**src/rtl/hex_keypad_emulator_if.sv**
```systemverilog
// Request side of the hex keypad emulator: valid/ready press requests plus the
// completion pulse. The requester uses master, the emulator uses slave.
interface hex_keypad_emulator_if #(
  parameter int HOLD_W = 8
);
  logic              key_valid;
  logic [3:0]        key_code;
  logic [HOLD_W-1:0] key_hold;
  logic              key_ready;
  logic              done;

  modport master (
    output key_valid, key_code, key_hold,
    input  key_ready, done
  );

  modport slave (
    input  key_valid, key_code, key_hold,
    output key_ready, done
  );
endinterface

```
**src/rtl/hex_keypad_emulator.sv**
```systemverilog
// 4x4 hex keypad responder: turns a key-press request into a bouncing contact
// closure and senses the scanner's column drive onto the selected row.
module hex_keypad_emulator #(
  parameter int HOLD_W        = 8,
  parameter int BOUNCE_CYCLES = 4,
  parameter int GAP_CYCLES    = 8
) (
  input  logic                 clock,
  input  logic                 reset,
  hex_keypad_emulator_if.slave req,
  input  logic [3:0]           Col,
  output logic [3:0]           Row,
  output logic                 S_Row,
  output logic                 pressed
);

  function automatic int max3(input int a, input int b, input int c);
    int m;
    m = (a > b) ? a : b;
    return (m > c) ? m : c;
  endfunction

  // The counter must reach hold-1 for the largest hold without wrapping.
  localparam int CNT_SPAN = max3(2**HOLD_W, BOUNCE_CYCLES, GAP_CYCLES);
  localparam int CNT_W    = (CNT_SPAN > 2) ? $clog2(CNT_SPAN) : 1;

  localparam logic [CNT_W-1:0] BOUNCE_LAST = CNT_W'(BOUNCE_CYCLES - 1);
  localparam logic [CNT_W-1:0] GAP_LAST    = CNT_W'(GAP_CYCLES - 1);

  typedef enum logic [2:0] {
    ST_IDLE,
    ST_MAKE,
    ST_HOLD,
    ST_BREAK,
    ST_GAP
  } state_t;

  state_t            state_q,   state_d;
  logic [3:0]        code_q,    code_d;
  logic [HOLD_W-1:0] hold_q,    hold_d;
  logic [CNT_W-1:0]  cnt_q,     cnt_d;
  logic              contact_q, contact_d;
  logic              s_row_q,   s_row_d;
  logic              done_q,    done_d;

  logic [CNT_W-1:0]  hold_last;

  assign hold_last = CNT_W'(hold_q) - CNT_W'(1);

  // cnt_q is the index of the current cycle within the current state; every
  // register describes the cycle that follows the next rising edge.
  // NOTE: always_comb assigns every output a default first so no latch is inferred.
  always_comb begin
    state_d   = state_q;
    code_d    = code_q;
    hold_d    = hold_q;
    cnt_d     = cnt_q;
    contact_d = contact_q;

    case (state_q)
      ST_IDLE: begin
        contact_d = 1'b0;
        if (req.key_valid) begin
          code_d    = req.key_code;
          hold_d    = (req.key_hold == '0) ? HOLD_W'(1) : req.key_hold;
          cnt_d     = '0;
          contact_d = 1'b1;
          state_d   = (BOUNCE_CYCLES > 0) ? ST_MAKE : ST_HOLD;
        end
      end

      ST_MAKE: begin
        if (cnt_q == BOUNCE_LAST) begin
          cnt_d     = '0;
          contact_d = 1'b1;
          state_d   = ST_HOLD;
        end else begin
          cnt_d     = cnt_q + CNT_W'(1);
          contact_d = cnt_q[0];          // closed on even cycle indices
        end
      end

      ST_HOLD: begin
        if (cnt_q == hold_last) begin
          cnt_d     = '0;
          contact_d = 1'b0;
          state_d   = (BOUNCE_CYCLES > 0) ? ST_BREAK : ST_GAP;
        end else begin
          cnt_d     = cnt_q + CNT_W'(1);
          contact_d = 1'b1;
        end
      end

      ST_BREAK: begin
        if (cnt_q == BOUNCE_LAST) begin
          cnt_d     = '0;
          contact_d = 1'b0;
          state_d   = ST_GAP;
        end else begin
          cnt_d     = cnt_q + CNT_W'(1);
          contact_d = ~cnt_q[0];         // open on even cycle indices
        end
      end

      ST_GAP: begin
        contact_d = 1'b0;
        if (cnt_q == GAP_LAST) begin
          cnt_d   = '0;
          state_d = ST_IDLE;
        end else begin
          cnt_d = cnt_q + CNT_W'(1);
        end
      end

      default: begin
        cnt_d     = '0;
        contact_d = 1'b0;
        state_d   = ST_IDLE;
      end
    endcase

    done_d = (state_d == ST_GAP) && (cnt_d == GAP_LAST);
  end

  // Row sensing is purely combinational so the scanner sees its column drive
  // reflected in the same cycle.
  always_comb begin
    Row = 4'b0000;
    if (contact_q && Col[code_q[1:0]]) begin
      Row = 4'b0001 << code_q[3:2];
    end
    s_row_d = |Row;
  end

  // NOTE: sequential state uses non-blocking assignments so every flop samples
  // pre-edge values regardless of evaluation order.
  always_ff @(posedge clock or posedge reset) begin
    if (reset) begin
      state_q   <= ST_IDLE;
      code_q    <= '0;
      hold_q    <= '0;
      cnt_q     <= '0;
      contact_q <= 1'b0;
      s_row_q   <= 1'b0;
      done_q    <= 1'b0;
    end else begin
      state_q   <= state_d;
      code_q    <= code_d;
      hold_q    <= hold_d;
      cnt_q     <= cnt_d;
      contact_q <= contact_d;
      s_row_q   <= s_row_d;
      done_q    <= done_d;
    end
  end

  assign req.key_ready = (state_q == ST_IDLE);
  assign req.done      = done_q;
  assign S_Row         = s_row_q;
  assign pressed       = contact_q;

endmodule

```
**src/flat_wrapper.sv**
```systemverilog
// flat-port wrapper written by rule: the top's interface ports become plain ports
module hex_keypad_emulator_flat 
#(
  parameter int HOLD_W        = 8,
  parameter int BOUNCE_CYCLES = 4,
  parameter int GAP_CYCLES    = 8
)
  (clock, reset, Col, Row, S_Row, pressed, req_key_valid, req_key_code, req_key_hold, req_key_ready, req_done);
  hex_keypad_emulator_if #(.HOLD_W(HOLD_W)) req_i ();
  input  logic clock;
  input  logic reset;
  input  logic [3:0] Col;
  output logic [3:0] Row;
  output logic S_Row;
  output logic pressed;
  input wire logic [$bits(req_i.key_valid)-1:0] req_key_valid;
  input wire logic [$bits(req_i.key_code)-1:0] req_key_code;
  input wire logic [$bits(req_i.key_hold)-1:0] req_key_hold;
  output wire logic [$bits(req_i.key_ready)-1:0] req_key_ready;
  output wire logic [$bits(req_i.done)-1:0] req_done;
  assign req_i.key_valid = req_key_valid;
  assign req_i.key_code = req_key_code;
  assign req_i.key_hold = req_key_hold;
  assign req_key_ready = req_i.key_ready;
  assign req_done = req_i.done;
  hex_keypad_emulator #(.HOLD_W(HOLD_W), .BOUNCE_CYCLES(BOUNCE_CYCLES), .GAP_CYCLES(GAP_CYCLES)) u_core (.clock(clock), .reset(reset), .req(req_i), .Col(Col), .Row(Row), .S_Row(S_Row), .pressed(pressed));
endmodule
```
**config.mk**
```make
export PLATFORM = ihp-sg13g2
export DESIGN_NAME = hex_keypad_emulator_flat
export DESIGN_NICKNAME = d
export VERILOG_FILES = /design/src/rtl/hex_keypad_emulator_if.sv /design/src/rtl/hex_keypad_emulator.sv /design/src/flat_wrapper.sv
export SDC_FILE = /design/constraint.sdc
export NUM_CORES = 1
export LEC_CHECK = 0
export BUFFER_PORTS_ARGS = -buffer_cell sg13g2_buf_4
export CORE_MARGIN = 20
export CORE_UTILIZATION = 51
export CTS_CLUSTER_DIAMETER = 80
export DETAILED_ROUTE_END_ITERATION = 8
export MAX_ROUTING_LAYER = Metal4
export PLACE_DENSITY_LB_ADDON = 0.08
export SLEW_MARGIN = 30
export SYNTH_ARGS = -nofsm -noshare
export SYNTH_HDL_FRONTEND = slang
export SYNTH_SLANG_ARGS = --single-unit
```
**constraint.sdc**
```tcl
create_clock -name clock -period 1.34 [get_ports clock]
set_input_delay 0 -clock clock [delete_from_list [all_inputs] [get_ports clock]]
set_output_delay 0 -clock clock [all_outputs]
set_load 0.02 [all_outputs]
```
**ihp-sg13g2_excerpts/config.mk**
```make
# Some lines of ihp-sg13g2/config.mk
# The design's config.mk overrides what is set with ?=.
export DONT_USE_CELLS += \
sg13g2_lgcp_1 \
sg13g2_sighold \
sg13g2_slgcp_1 \
sg13g2_dfrbp_2
export IO_PLACER_V ?= Metal2
export IO_PLACER_H ?= Metal3
export MIN_ROUTING_LAYER    ?= Metal2
export MAX_ROUTING_LAYER    ?= Metal5
```
**ihp-sg13g2_excerpts/tech.lef**
```lef
# Some lines of ihp-sg13g2/lef/sg13g2_tech.lef
LAYER Metal1
  TYPE ROUTING ;
  DIRECTION HORIZONTAL ;
  PITCH 0.42 ;
  WIDTH 0.16 ;
END Metal1
LAYER Metal2
  TYPE ROUTING ;
  DIRECTION VERTICAL ;
  PITCH 0.48 ;
  WIDTH 0.20 ;
END Metal2
LAYER Metal3
  TYPE ROUTING ;
  DIRECTION HORIZONTAL ;
  PITCH 0.42 ;
  WIDTH 0.20 ;
END Metal3
LAYER Metal4
  TYPE ROUTING ;
  DIRECTION VERTICAL ;
  PITCH 0.48 ;
  WIDTH 0.20 ;
END Metal4
LAYER Metal5
  TYPE ROUTING ;
  DIRECTION HORIZONTAL ;
  PITCH 0.42 ;
  WIDTH 0.20 ;
END Metal5
# Some lines of ihp-sg13g2/lef/sg13g2_stdcell.lef
SITE CoreSite
  CLASS CORE ;
  SIZE 0.48 BY 3.78 ;
END CoreSite
```
**ihp-sg13g2_excerpts/setRC.tcl**
```tcl
# Some lines of ihp-sg13g2/setRC.tcl
# kohm/um and pF/um, for estimates until the routed wires are extracted.
set_layer_rc -layer Metal2 -resistance 2.53519E-03 -capacitance 1.69121E-04
set_layer_rc -layer Metal3 -resistance 1.54329E-03 -capacitance 1.82832E-04
set_layer_rc -layer Metal4 -resistance 6.31424E-04 -capacitance 1.66454E-04
set_layer_rc -layer Metal5 -resistance 6.84051E-04 -capacitance 8.57431E-05
set_wire_rc -signal -resistance 2.07259E-03 -capacitance 1.73072E-04
set_wire_rc -clock -resistance 2.48603E-03 -capacitance 1.44812E-04
```
**ihp-sg13g2_excerpts/cells.lib**
```liberty
/* Excerpt of the cell library that the flow read, with its values unchanged. Cells: for some kinds
   of gate, the type with the most total area after synthesis. Some cells of the worst setup path
   after synthesis are included. Delay tables are given for some arcs of that path, cut to the rows
   and columns near its slews and loads. Where several tables fit an arc's edges, the slowest sets
   its delay; tables that set no delay on this path are left out. The other tables are samples, cut
   to their first index points. Other cells, attributes and tables are omitted. */
/* ihp-sg13g2/lib/sg13g2_stdcell_typ_1p20V_25C.lib */
library (sg13g2_stdcell_typ_1p20V_25C) {
  delay_model : table_lookup;
  capacitive_load_unit (1,pf);
  leakage_power_unit : "1pW";
  time_unit : "1ns";
  voltage_unit : "1V";
  input_threshold_pct_fall : 50;
  input_threshold_pct_rise : 50;
  nom_temperature : 25;
  nom_voltage : 1.2;
  output_threshold_pct_fall : 50;
  output_threshold_pct_rise : 50;
  slew_lower_threshold_pct_fall : 20;
  slew_lower_threshold_pct_rise : 20;
  slew_upper_threshold_pct_fall : 80;
  slew_upper_threshold_pct_rise : 80;
  operating_conditions (sg13g2_stdcell_typ_1p20V_25C) {
    process : 1;
    temperature : 25;
    voltage : 1.2;
  }
  lu_table_template (TIMING_DELAY_7x7ds1) {
    variable_1 : input_net_transition;
    variable_2 : total_output_net_capacitance;
  }
  power_lut_template (passive_POWER_7x1ds1) {
    variable_1 : input_transition_time;
  }
  cell (sg13g2_a21oi_1) {
    area : 9.072;
    cell_leakage_power : 114.477;
    pin (Y) {
      direction : "output";
      function : "!((A1*A2)+B1)";
    }
    pin (A1) {
      direction : "input";
      capacitance : 0.00301392;
    }
    pin (A2) {
      direction : "input";
      capacitance : 0.00304949;
    }
    pin (B1) {
      direction : "input";
      capacitance : 0.00287829;
    }
  }
  cell (sg13g2_a221oi_1) {
    area : 14.5152;
    pin (Y) {
      direction : "output";
      function : "!((A1*A2)+(B1*B2)+C1)";
      timing () {
        related_pin : "B1";
        timing_sense : negative_unate;
        timing_type : combinational;
        when : "(A1 * !A2 * B2 * !C1)";
        cell_rise (TIMING_DELAY_7x7ds1) {
          index_1 ("0.0186, 0.0966, 0.174");
          index_2 ("0.001, 0.0234");
          values ( \
            "0.0954356, 0.296232", \
            "0.122105, 0.32595", \
            "0.141586, 0.351917" \
          );
        }
      }
    }
    pin (A1) {
      direction : "input";
      capacitance : 0.00296655;
    }
    pin (A2) {
      direction : "input";
      capacitance : 0.00300247;
    }
    pin (B1) {
      direction : "input";
      capacitance : 0.00292453;
    }
    pin (B2) {
      direction : "input";
      capacitance : 0.00302059;
    }
    pin (C1) {
      direction : "input";
      capacitance : 0.0028559;
    }
  }
  cell (sg13g2_and4_1) {
    area : 14.5152;
    pin (X) {
      direction : "output";
      function : "(A*B*C*D)";
      timing () {
        related_pin : "A";
        timing_sense : positive_unate;
        timing_type : combinational;
        cell_rise (TIMING_DELAY_7x7ds1) {
          index_1 ("0.0186, 0.0966");
          index_2 ("0.001, 0.0234");
          values ( \
            "0.113783, 0.19665", \
            "0.14386, 0.227413" \
          );
        }
      }
    }
    pin (A) {
      direction : "input";
      capacitance : 0.00236977;
    }
    pin (B) {
      direction : "input";
      capacitance : 0.00249579;
    }
    pin (C) {
      direction : "input";
      capacitance : 0.00249119;
    }
    pin (D) {
      direction : "input";
      capacitance : 0.00249915;
    }
  }
  cell (sg13g2_buf_4) {
    area : 14.5152;
    pin (X) {
      direction : "output";
      function : "A";
      timing () {
        related_pin : "A";
        timing_sense : positive_unate;
        timing_type : combinational;
        cell_fall (TIMING_DELAY_7x7ds1) {
          index_1 ("0.0186, 0.0966");
          index_2 ("0.001, 0.0936");
          values ( \
            "0.0624446, 0.126646", \
            "0.0998451, 0.165055" \
          );
        }
      }
    }
    pin (A) {
      direction : "input";
      capacitance : 0.00370215;
    }
  }
  cell (sg13g2_dfrbpq_1) {
    area : 48.9888;
    cell_leakage_power : 510.516;
    pin (Q) {
      direction : "output";
      function : "IQ";
    }
    pin (CLK) {
      direction : "input";
      capacitance : 0.00276968;
      internal_power () {
        rise_power (passive_POWER_7x1ds1) {
          index_1 ("0.0186, 0.0966, 0.174");
          values ( \
            "0.0110468, 0.0106605, 0.0106869" \
          );
        }
      }
    }
    pin (D) {
      direction : "input";
      capacitance : 0.00141962;
    }
    pin (RESET_B) {
      direction : "input";
      capacitance : 0.00508666;
    }
    ff (IQ,IQN) {
      clear : "RESET_B'";
      clocked_on : "CLK";
      next_state : "D";
    }
  }
  cell (sg13g2_mux2_1) {
    area : 18.144;
    cell_leakage_power : 246.339;
    pin (X) {
      direction : "output";
      function : "(!S*A0)+(S*A1)";
      timing () {
        related_pin : "S";
        timing_sense : negative_unate;
        timing_type : combinational;
        when : "(A0 * !A1)";
        cell_fall (TIMING_DELAY_7x7ds1) {
          index_1 ("0.0186, 0.0966, 0.174");
          index_2 ("0.001, 0.0234");
          values ( \
            "0.138607, 0.204684", \
            "0.171992, 0.237997", \
            "0.193266, 0.259153" \
          );
        }
      }
    }
    pin (A0) {
      direction : "input";
      capacitance : 0.00278055;
    }
    pin (A1) {
      direction : "input";
      capacitance : 0.00288461;
    }
    pin (S) {
      direction : "input";
      capacitance : 0.00505031;
    }
  }
  cell (sg13g2_nand2_1) {
    area : 7.2576;
    cell_leakage_power : 81.2456;
    pin (Y) {
      direction : "output";
      function : "!(A*B)";
    }
    pin (A) {
      direction : "input";
      capacitance : 0.00288593;
    }
    pin (B) {
      direction : "input";
      capacitance : 0.00297812;
    }
  }
  cell (sg13g2_nor3_1) {
    area : 9.072;
    pin (Y) {
      direction : "output";
      function : "!(A+B+C)";
      timing () {
        related_pin : "C";
        timing_sense : negative_unate;
        timing_type : combinational;
        cell_rise (TIMING_DELAY_7x7ds1) {
          index_1 ("0.0186, 0.0966");
          index_2 ("0.001, 0.0234");
          values ( \
            "0.05497, 0.255903", \
            "0.079928, 0.28532" \
          );
        }
      }
    }
    pin (A) {
      direction : "input";
      capacitance : 0.00301098;
    }
    pin (B) {
      direction : "input";
      capacitance : 0.00302226;
    }
    pin (C) {
      direction : "input";
      capacitance : 0.00289876;
    }
  }
  cell (sg13g2_o21ai_1) {
    area : 9.072;
    cell_leakage_power : 126.64;
    pin (Y) {
      direction : "output";
      function : "!((A1+A2)*B1)";
    }
    pin (A1) {
      direction : "input";
      capacitance : 0.00337155;
    }
    pin (A2) {
      direction : "input";
      capacitance : 0.0033406;
    }
    pin (B1) {
      direction : "input";
      capacitance : 0.00320963;
    }
  }
  cell (sg13g2_or4_1) {
    area : 14.5152;
    pin (X) {
      direction : "output";
      function : "(A+B+C+D)";
      timing () {
        related_pin : "B";
        timing_sense : positive_unate;
        timing_type : combinational;
        cell_fall (TIMING_DELAY_7x7ds1) {
          index_1 ("0.0186, 0.0966, 0.174");
          index_2 ("0.001, 0.0234, 0.039");
          values ( \
            "0.181325, 0.268258, 0.309495", \
            "0.207851, 0.294941, 0.336359", \
            "0.227657, 0.315357, 0.35701" \
          );
        }
      }
    }
    pin (A) {
      direction : "input";
      capacitance : 0.00258785;
    }
    pin (B) {
      direction : "input";
      capacitance : 0.00249715;
    }
    pin (C) {
      direction : "input";
      capacitance : 0.00246439;
    }
    pin (D) {
      direction : "input";
      capacitance : 0.00238229;
    }
  }
}
```
# Yosys cells after proc, flatten, opt, wreduce, memory -nomap -nowiden
# Cells that the tools add are included.
# W data, S select, Z words.
[totals] regBits=26 output_inout_bits=8
[classes] addsub=2 shifts=1 n_bitwise=1 reduce_logical=7 n_lt_le_gt_ge=1 eq_ne=9 n_mux=20
[ops] operator="$mux W8" n=5
[ops] operator="$pmux W8 S4" n=1
[ops] operator="$eq A8 B3 Y1 const B" n=2
[ops] operator="$mux W3" n=5
[ops] operator="$pmux W3 S5" n=1
[ops] operator="$add A8 B1 Y8 const B" n=1
[ops] operator="$eq A8 B2 Y1 const B" n=1
[ops] operator="$eq A8 B8 Y1" n=1
[ops] operator="$logic_not A8 Y1" n=1
[ops] operator="$sub A8 B1 Y8 const B" n=1
[ops] operator="$eq A3 B2 Y1 const B" n=2
[ops] operator="$eq A3 B3 Y1 const B" n=2
[ops] operator="$mux W1" n=5
[ops] operator="$mux W4" n=1
[ops] operator="$pmux W1 S4" n=1
[ops] operator="$reduce_or A4 Y1" n=1
[ops] operator="$shl A1 B2 Y4 const A" n=1
[ops] operator="$eq A3 B1 Y1 const B" n=1
[ops] operator="$logic_not A3 Y1" n=1
[ops] operator="$lt A2 B3 Y1 const B" n=1
[ops] operator="$bmux W1 S2" n=1
[ops] operator="$logic_and A1 B1 Y1" n=2
[ops] operator="$reduce_and A2 Y1" n=1
[ops] operator="$reduce_or A2 Y1" n=1
[ops] operator="$not A1 Y1" n=1

# Logic depth before layout (Yosys ltp)
[logic_depth] word_depth=6 depth_mapped=10 depth_no_buf=7

# Worst setup path before layout
# No wires, ideal clock.
[synth_path] path_type="reg-to-reg" start="register u_core.hold_q[1]" end="register u_core.done_q, in the netlist u_core.req.done" path_stages_with_launch=9 period_less_slack_ps=1448 required_ps=1220 path_slack_ps=-108 arrival_time_ps=1328 setup_time_ps=120 path_cell_list="dfrbpq_1 -> or4_1 -> nor3_1 -> mux2_1 -> or4_1 -> buf_4 -> a221oi_1 -> a21o_2 -> and4_1"
[synth_between] elab_chain_cells=6 word_cells_on_any_way=9 classes_between="1 x add/sub; 3 x eq/ne; 4 x mux; 1 x reduce/logical"
[synth_lines] item="start: declaration" line_no="hex_keypad_emulator.sv:40" rtl="logic [HOLD_W-1:0] hold_q, hold_d;"
[synth_lines] item="start signal: assignment" line_no="hex_keypad_emulator.sv:149" rtl="hold_q <= hold_d;"
[synth_lines] item="$sub A8 B1 Y8 (*)" line_no="hex_keypad_emulator.sv:48" rtl="assign hold_last = CNT_W'(hold_q) - CNT_W'(1);"
[synth_lines] item="$eq A8 B8 Y1 (*)" line_no="hex_keypad_emulator.sv:84" rtl="if (cnt_q == hold_last) begin"
[synth_lines] item="$mux W8 / $mux W3 (equally long branches)" line_no="hex_keypad_emulator.sv:84"
[synth_lines] item="$pmux W8 S4 / $pmux W3 S5 (equally long branches)" line_no="hex_keypad_emulator.sv:60" rtl="case (state_q)"
[synth_lines] item="$eq A8 B3 Y1 / $eq A3 B3 Y1 (equally long branches)" line_no="hex_keypad_emulator.sv:122" rtl="done_d = (state_d == ST_GAP) && (cnt_d == GAP_LAST);"
[synth_lines] item="$logic_and A1 B1 Y1 (*)" line_no="hex_keypad_emulator.sv:122"
[synth_lines] item="net u_core.done_d" line_no="hex_keypad_emulator.sv:44" rtl="logic done_q, done_d;"
[synth_lines] item="end signal: assignment" line_no="hex_keypad_emulator.sv:153" rtl="done_q <= done_d;"
[synth_lines] item="end: declaration" line_no="hex_keypad_emulator.sv:44"
# Mark *: on every way through the listed nets, which the timed path passes. The rest lies on a longest branch.
# A chain may end at the register's enable or synchronous reset.

# Worst setup path after layout
# Same ends and word-level chain as after synthesis.

# Cells and area after synthesis, for the excerpt's cell types
[synth_cells_by_type] cell="dfrbpq_1" n=26 total_area_um2=1273.7
[synth_cells_by_type] cell="mux2_1" n=14 total_area_um2=254.0
[synth_cells_by_type] cell="o21ai_1" n=13 total_area_um2=117.9
[synth_cells_by_type] cell="a21oi_1" n=12 total_area_um2=108.9
[synth_cells_by_type] cell="nand2_1" n=13 total_area_um2=94.3
[synth_cells_by_type] cell="nor3_1" n=8 total_area_um2=72.6
[synth_cells_by_type] cell="a221oi_1" n=4 total_area_um2=58.1
[synth_cells_by_type] cell="buf_4" n=4 total_area_um2=58.1
[synth_cells_by_type] cell="or4_1" n=3 total_area_um2=43.5
[synth_cells_by_type] cell="and4_1" n=2 total_area_um2=29.0
[synth_cells_by_type] cell="types not in the excerpt (22)" n=77 total_area_um2=796.4
[synth_cells_by_type] cell="all cells" n=176 total_area_um2=2906.6

# Slew, load and delay along the worst setup path after synthesis
# No wires, ideal clock.
[synth_launch] path_type="reg-to-reg" launch_clk_at_ns=0.0000
[synth_arcs] cell="dfrbpq_1" arc="CLK to Q" edge_in_out="rise to fall" in_slew_ns=0.0000 load_pF=0.0254 cell_delay_ns=0.2046 t_out_ns=0.2046
[synth_arcs] cell="or4_1" arc="B to X" edge_in_out="fall to fall" in_slew_ns=0.0846 load_pF=0.0056 cell_delay_ns=0.2215 t_out_ns=0.4261
[synth_arcs] cell="nor3_1" arc="C to Y" edge_in_out="fall to rise" in_slew_ns=0.0503 load_pF=0.0051 cell_delay_ns=0.1022 t_out_ns=0.5283
[synth_arcs] cell="mux2_1" arc="S to X" edge_in_out="rise to fall" in_slew_ns=0.1069 load_pF=0.0025 cell_delay_ns=0.1791 t_out_ns=0.7074
[synth_arcs] cell="or4_1" arc="B to X" edge_in_out="fall to fall" in_slew_ns=0.0345 load_pF=0.0036 cell_delay_ns=0.1966 t_out_ns=0.9040
[synth_arcs] cell="buf_4" arc="A to X" edge_in_out="fall to fall" in_slew_ns=0.0439 load_pF=0.0175 cell_delay_ns=0.0861 t_out_ns=0.9901
[synth_arcs] cell="a221oi_1" arc="B1 to Y" edge_in_out="fall to rise" in_slew_ns=0.0292 load_pF=0.0028 cell_delay_ns=0.1152 t_out_ns=1.1053
[synth_arcs] cell="a21o_2" arc="B1 to X" edge_in_out="rise to rise" in_slew_ns=0.1070 load_pF=0.0053 cell_delay_ns=0.1030 t_out_ns=1.2083
[synth_arcs] cell="and4_1" arc="A to X" edge_in_out="rise to rise" in_slew_ns=0.0302 load_pF=0.0014 cell_delay_ns=0.1198 t_out_ns=1.3280
[synth_capture] arrival_time_ns=1.3280 required_ns=1.2201 path_slack_ns=-0.1080

==> metrics.cfg <==
[status]
status = finished with violations
violations = setup timing

[cts]
clock_sinks = 26
clock_latency_ns = 0.20
clock_path_buffers = 2
cts_root_buffer = buf_4
cts_made_buffers = 5
clk_pin_slew_worst_paths_ns = 0.05
cts_max_level = 2
cts_tree = done

[layout]
fin_cells = 250
diodes = 0
nFillCells = 251
area_delta_synth_final_pct = 33.58
fin_nets = 269
fin_area_um2 = 3883
final_layout_size_suffix_gt1_share_pct = 24.00

[routing]
wl_per_cell_um = 23.09
post-route-drc-count = 0
postRouteAntennaNets = 0
first_iter_violations = 100
via_per_inst = 6.288
metal2_length_um = 3049
metal4_length_um = 249
drtPass1Iterations = 4
totalWireLength_um = 5773
routed-via-count = 1572
metal3_wirelength_um = 2474

[floorplan]
core_um2 = 5378
row_count = 19
die_y_um = 115.5
pin_count = 27
start_util_pct = 54.05
die-width_um = 115.5
tap_cells = 0
die_area_um2 = 13340

[logic_synthesis]
yosys_warnings = 1
synth-seq-cells = 26
synth.area.mux_share_pct = 10.74
netlist_instances = 176
yosysSeqAreaShare_pct = 43.82
synth-compound-area-share_pct = 12.98
ys.flop_type = dfrbpq_1
syn_avg_cell_area_um2 = 16.52
synth_xor_area_share_pct = 2.996
synth_fp_nets = 195
syn_area_um2 = 2907
synth_comb_area_leader = simple AND/OR/NAND/NOR gates
ys_types = 32
synthSimpleGateAreaFrac_pct = 22.16

[sta]
worst_pin_slew_ns = 0.2421
finalSetupTns_ns = -1.446
fin_ws_ns = -0.1696
setup-violations-final = 11
fin_worst_skew_ns = 0.002721
hold_viol = 0
drv_fanout = 0
clock.fmax_mhz = 662.4
drv_slew = 0
relSlewSlack_pct = 90.35
period_share_pct = 112.7
rsz0062_at_grt = true
period_minus_slack_ns = 1.510

[global_route]
grt_pass1_wl_um = 9108
grt.total_usage_pct = 8.388
globalRoute.totalOverflow = 0
grt_max_degree = 9
antenna_found_initial = 0
grt_pass1_vias = 1536

[worst_setup_path]
cp_max_fo = 3
cp_data_required_time_ns = 1.42
critPathLaunchType = register
crit_path_end_kind = register
critical_path_arrival_ns = 1.59
timing.setup.critical_path_class = register to register

[min_path]
hold_path_class = input port to register

[place]
dpl_cell_area_um2 = 3440
dpl.cell_count = 227
dp_hpwl_um = 4498
gp_congestion = 0.6175
io_buffers = 26

[pwr]
ir_drop_v = 0.006270
total_power_mw = 3.631
p_leak_nw = 123.9
p_per_area_nw_per_um2 = 935.2

[job]
max_cap_viol_count = 0

report_power, final:
part / switching [mW] / total [mW] / internal, mW
logic: 0.727 / 1.61 / 0.882
registers: 0.194 / 1.71 / 1.52
clock network: 0.169 / 0.312 / 0.143
synth_stat cells (2+ instances only):
| cell type | number | area, um^2 |
|---|---|---|
| a22oi_1 | 2 | 21.70 |
| nand3_1 | 7 | 63.50 |
| and2_1 | 5 | 45.36 |
| nor4_2 | 2 | 43.55 |
| nand2b_1 | 4 | 36.29 |
| nand2_1 | 13 | 94.35 |
| buf_4 | 4 | 58.06 |
| dfrbpq_1 | 26 | 1274 |
| o21ai_1 | 13 | 117.9 |
| nor2b_1 | 5 | 45.36 |
| a21oi_1 | 12 | 108.9 |
| buf_2 | 2 | 18.14 |
| mux2_1 | 14 | 254.0 |
| nor2_1 | 11 | 79.83 |
| xor2_1 | 2 | 29.03 |
| a21oi_2 | 3 | 43.55 |
| nor3_1 | 8 | 72.58 |
| buf_8 | 2 | 47.17 |
| nor4_1 | 5 | 54.43 |
| or4_1 | 3 | 43.55 |
| inv_1 | 15 | 81.65 |
| a221oi_1 | 4 | 58.06 |
| and4_1 | 2 | 29.03 |
| xnor2_1 | 4 | 58.06 |
routing by layer:
layer	track usage [%]	share of wire [%]
Metal2	16.06	53
Metal3	8.766	43
Metal4	0.2113	4.3
Metal5	-	0
sequential cells by signal, indices dropped and copies added, names as in the netlist:
register         cells
u_core.S_Row         1
u_core.code_q        4
u_core.cnt_q         8
u_core.hold_q        8
u_core.req.done      1
u_core.state_q       3
u_core.pressed       1
critical path, cell delays in order, from the launching register on:
cell and delay, ns:
dfrbpq_2 0.20, buf_8 0.08, nor4_2 0.18, xnor2_1 0.13, a221oi_1 0.10, or4_1 0.26, a221oi_1 0.19, a21o_2 0.13
and4_1 0.12
cell usage in the layout, fill, tap and decap left out, drive strengths merged:
| cell | netlist | layout |
|---|---|---|
| nor3 | 8 | 8 |
| or4 | 3 | 3 |
| and4 | 2 | 2 |
| nand4 | 1 | 1 |
| xnor2 | 4 | 4 |
| and2 | 5 | 5 |
| inv | 15 | 17 |
| nor4 | 7 | 7 |
| dfrbpq | 26 | 26 |
| xor2 | 2 | 2 |
| nand2b | 4 | 4 |
| or3 | 1 | 1 |
| a221oi | 4 | 4 |
| mux2 | 15 | 15 |
| nor2 | 11 | 11 |
| dlygate4sd3 | 0 | 10 |
| nor2b | 5 | 5 |
| a22oi | 2 | 2 |
| o21ai | 13 | 13 |
| and3 | 1 | 1 |
| nand2 | 13 | 13 |
| mux4 | 1 | 1 |
| buf | 9 | 71 |
| nand3 | 7 | 7 |
| a21o | 2 | 2 |
| a21oi | 15 | 15 |
area by class of cell:
| cell class | instances | area, um^2 | share of cell area, % |
|---|---|---|---|
| Sequential cell | 26 | 1279 | 32.94 |
| Timing Repair Buffer | 76 | 965.3 | 24.86 |
| Clock buffer | 5 | 72.58 | 1.869 |
| Multi-Input combinational cell | 126 | 1473 | 37.94 |
| Inverter | 15 | 81.65 | 2.103 |
| Clock inverter | 2 | 10.89 | 0.2804 |
logic make-up after synthesis:
| kind of cell | after synthesis |
|---|---|
| AO/OA/AOI/OAI | 36 |
| XOR/XNOR | 6 |
| buffers and inverters | 24 |
| flip-flops | 26 |
| multiplexers | 16 |
| AND/OR/NAND/NOR | 68 |
metrics by stage:
| stage | hold WS (ns) | util (%) | setup WS, ns |
|---|---|---|---|
| final | 0.004288 | 72.20 | -0.1696 |
| after global routing | 0.001619 | 72.20 | -0.2395 |
| after CTS | 0.001023 | 69.03 | -0.09670 |
| after detailed placement | 0.1952 | 63.97 | -0.07579 |
| after global placement | 0.1948 | 63.97 | -0.03733 |
| after floorplan | 0.1174 | - | -0.05581 |
final timing paths:
path,from,to,slack [ns],cells past startpoint
worst max-delay path,u_core.hold_q[1],u_core.req.done,-0.17,8
worst min-delay path,req_key_hold[0],u_core.hold_q[0],0.004,3
worst max register to register,u_core.hold_q[1],u_core.req.done,-0.17,8
worst min register to register,u_core.pressed,u_core.S_Row,0.32,1
max in group asynchronous,reset,u_core.hold_q[5],0.91,3
min in group asynchronous,reset,u_core.pressed,0.12,2
repair_timing:
| action | CTS | global route |
|---|---|---|
| hold endpoints to repair | 10 | 0 |
| setup buffers | 1 | 5 |
| setup endpoints to repair | 8 | 12 |
| hold buffers | 10 | 0 |
| gates resized for setup | 3 | 18 |
| pin swaps | 2 | 8 |
Power figures use the tool's default switching activity.
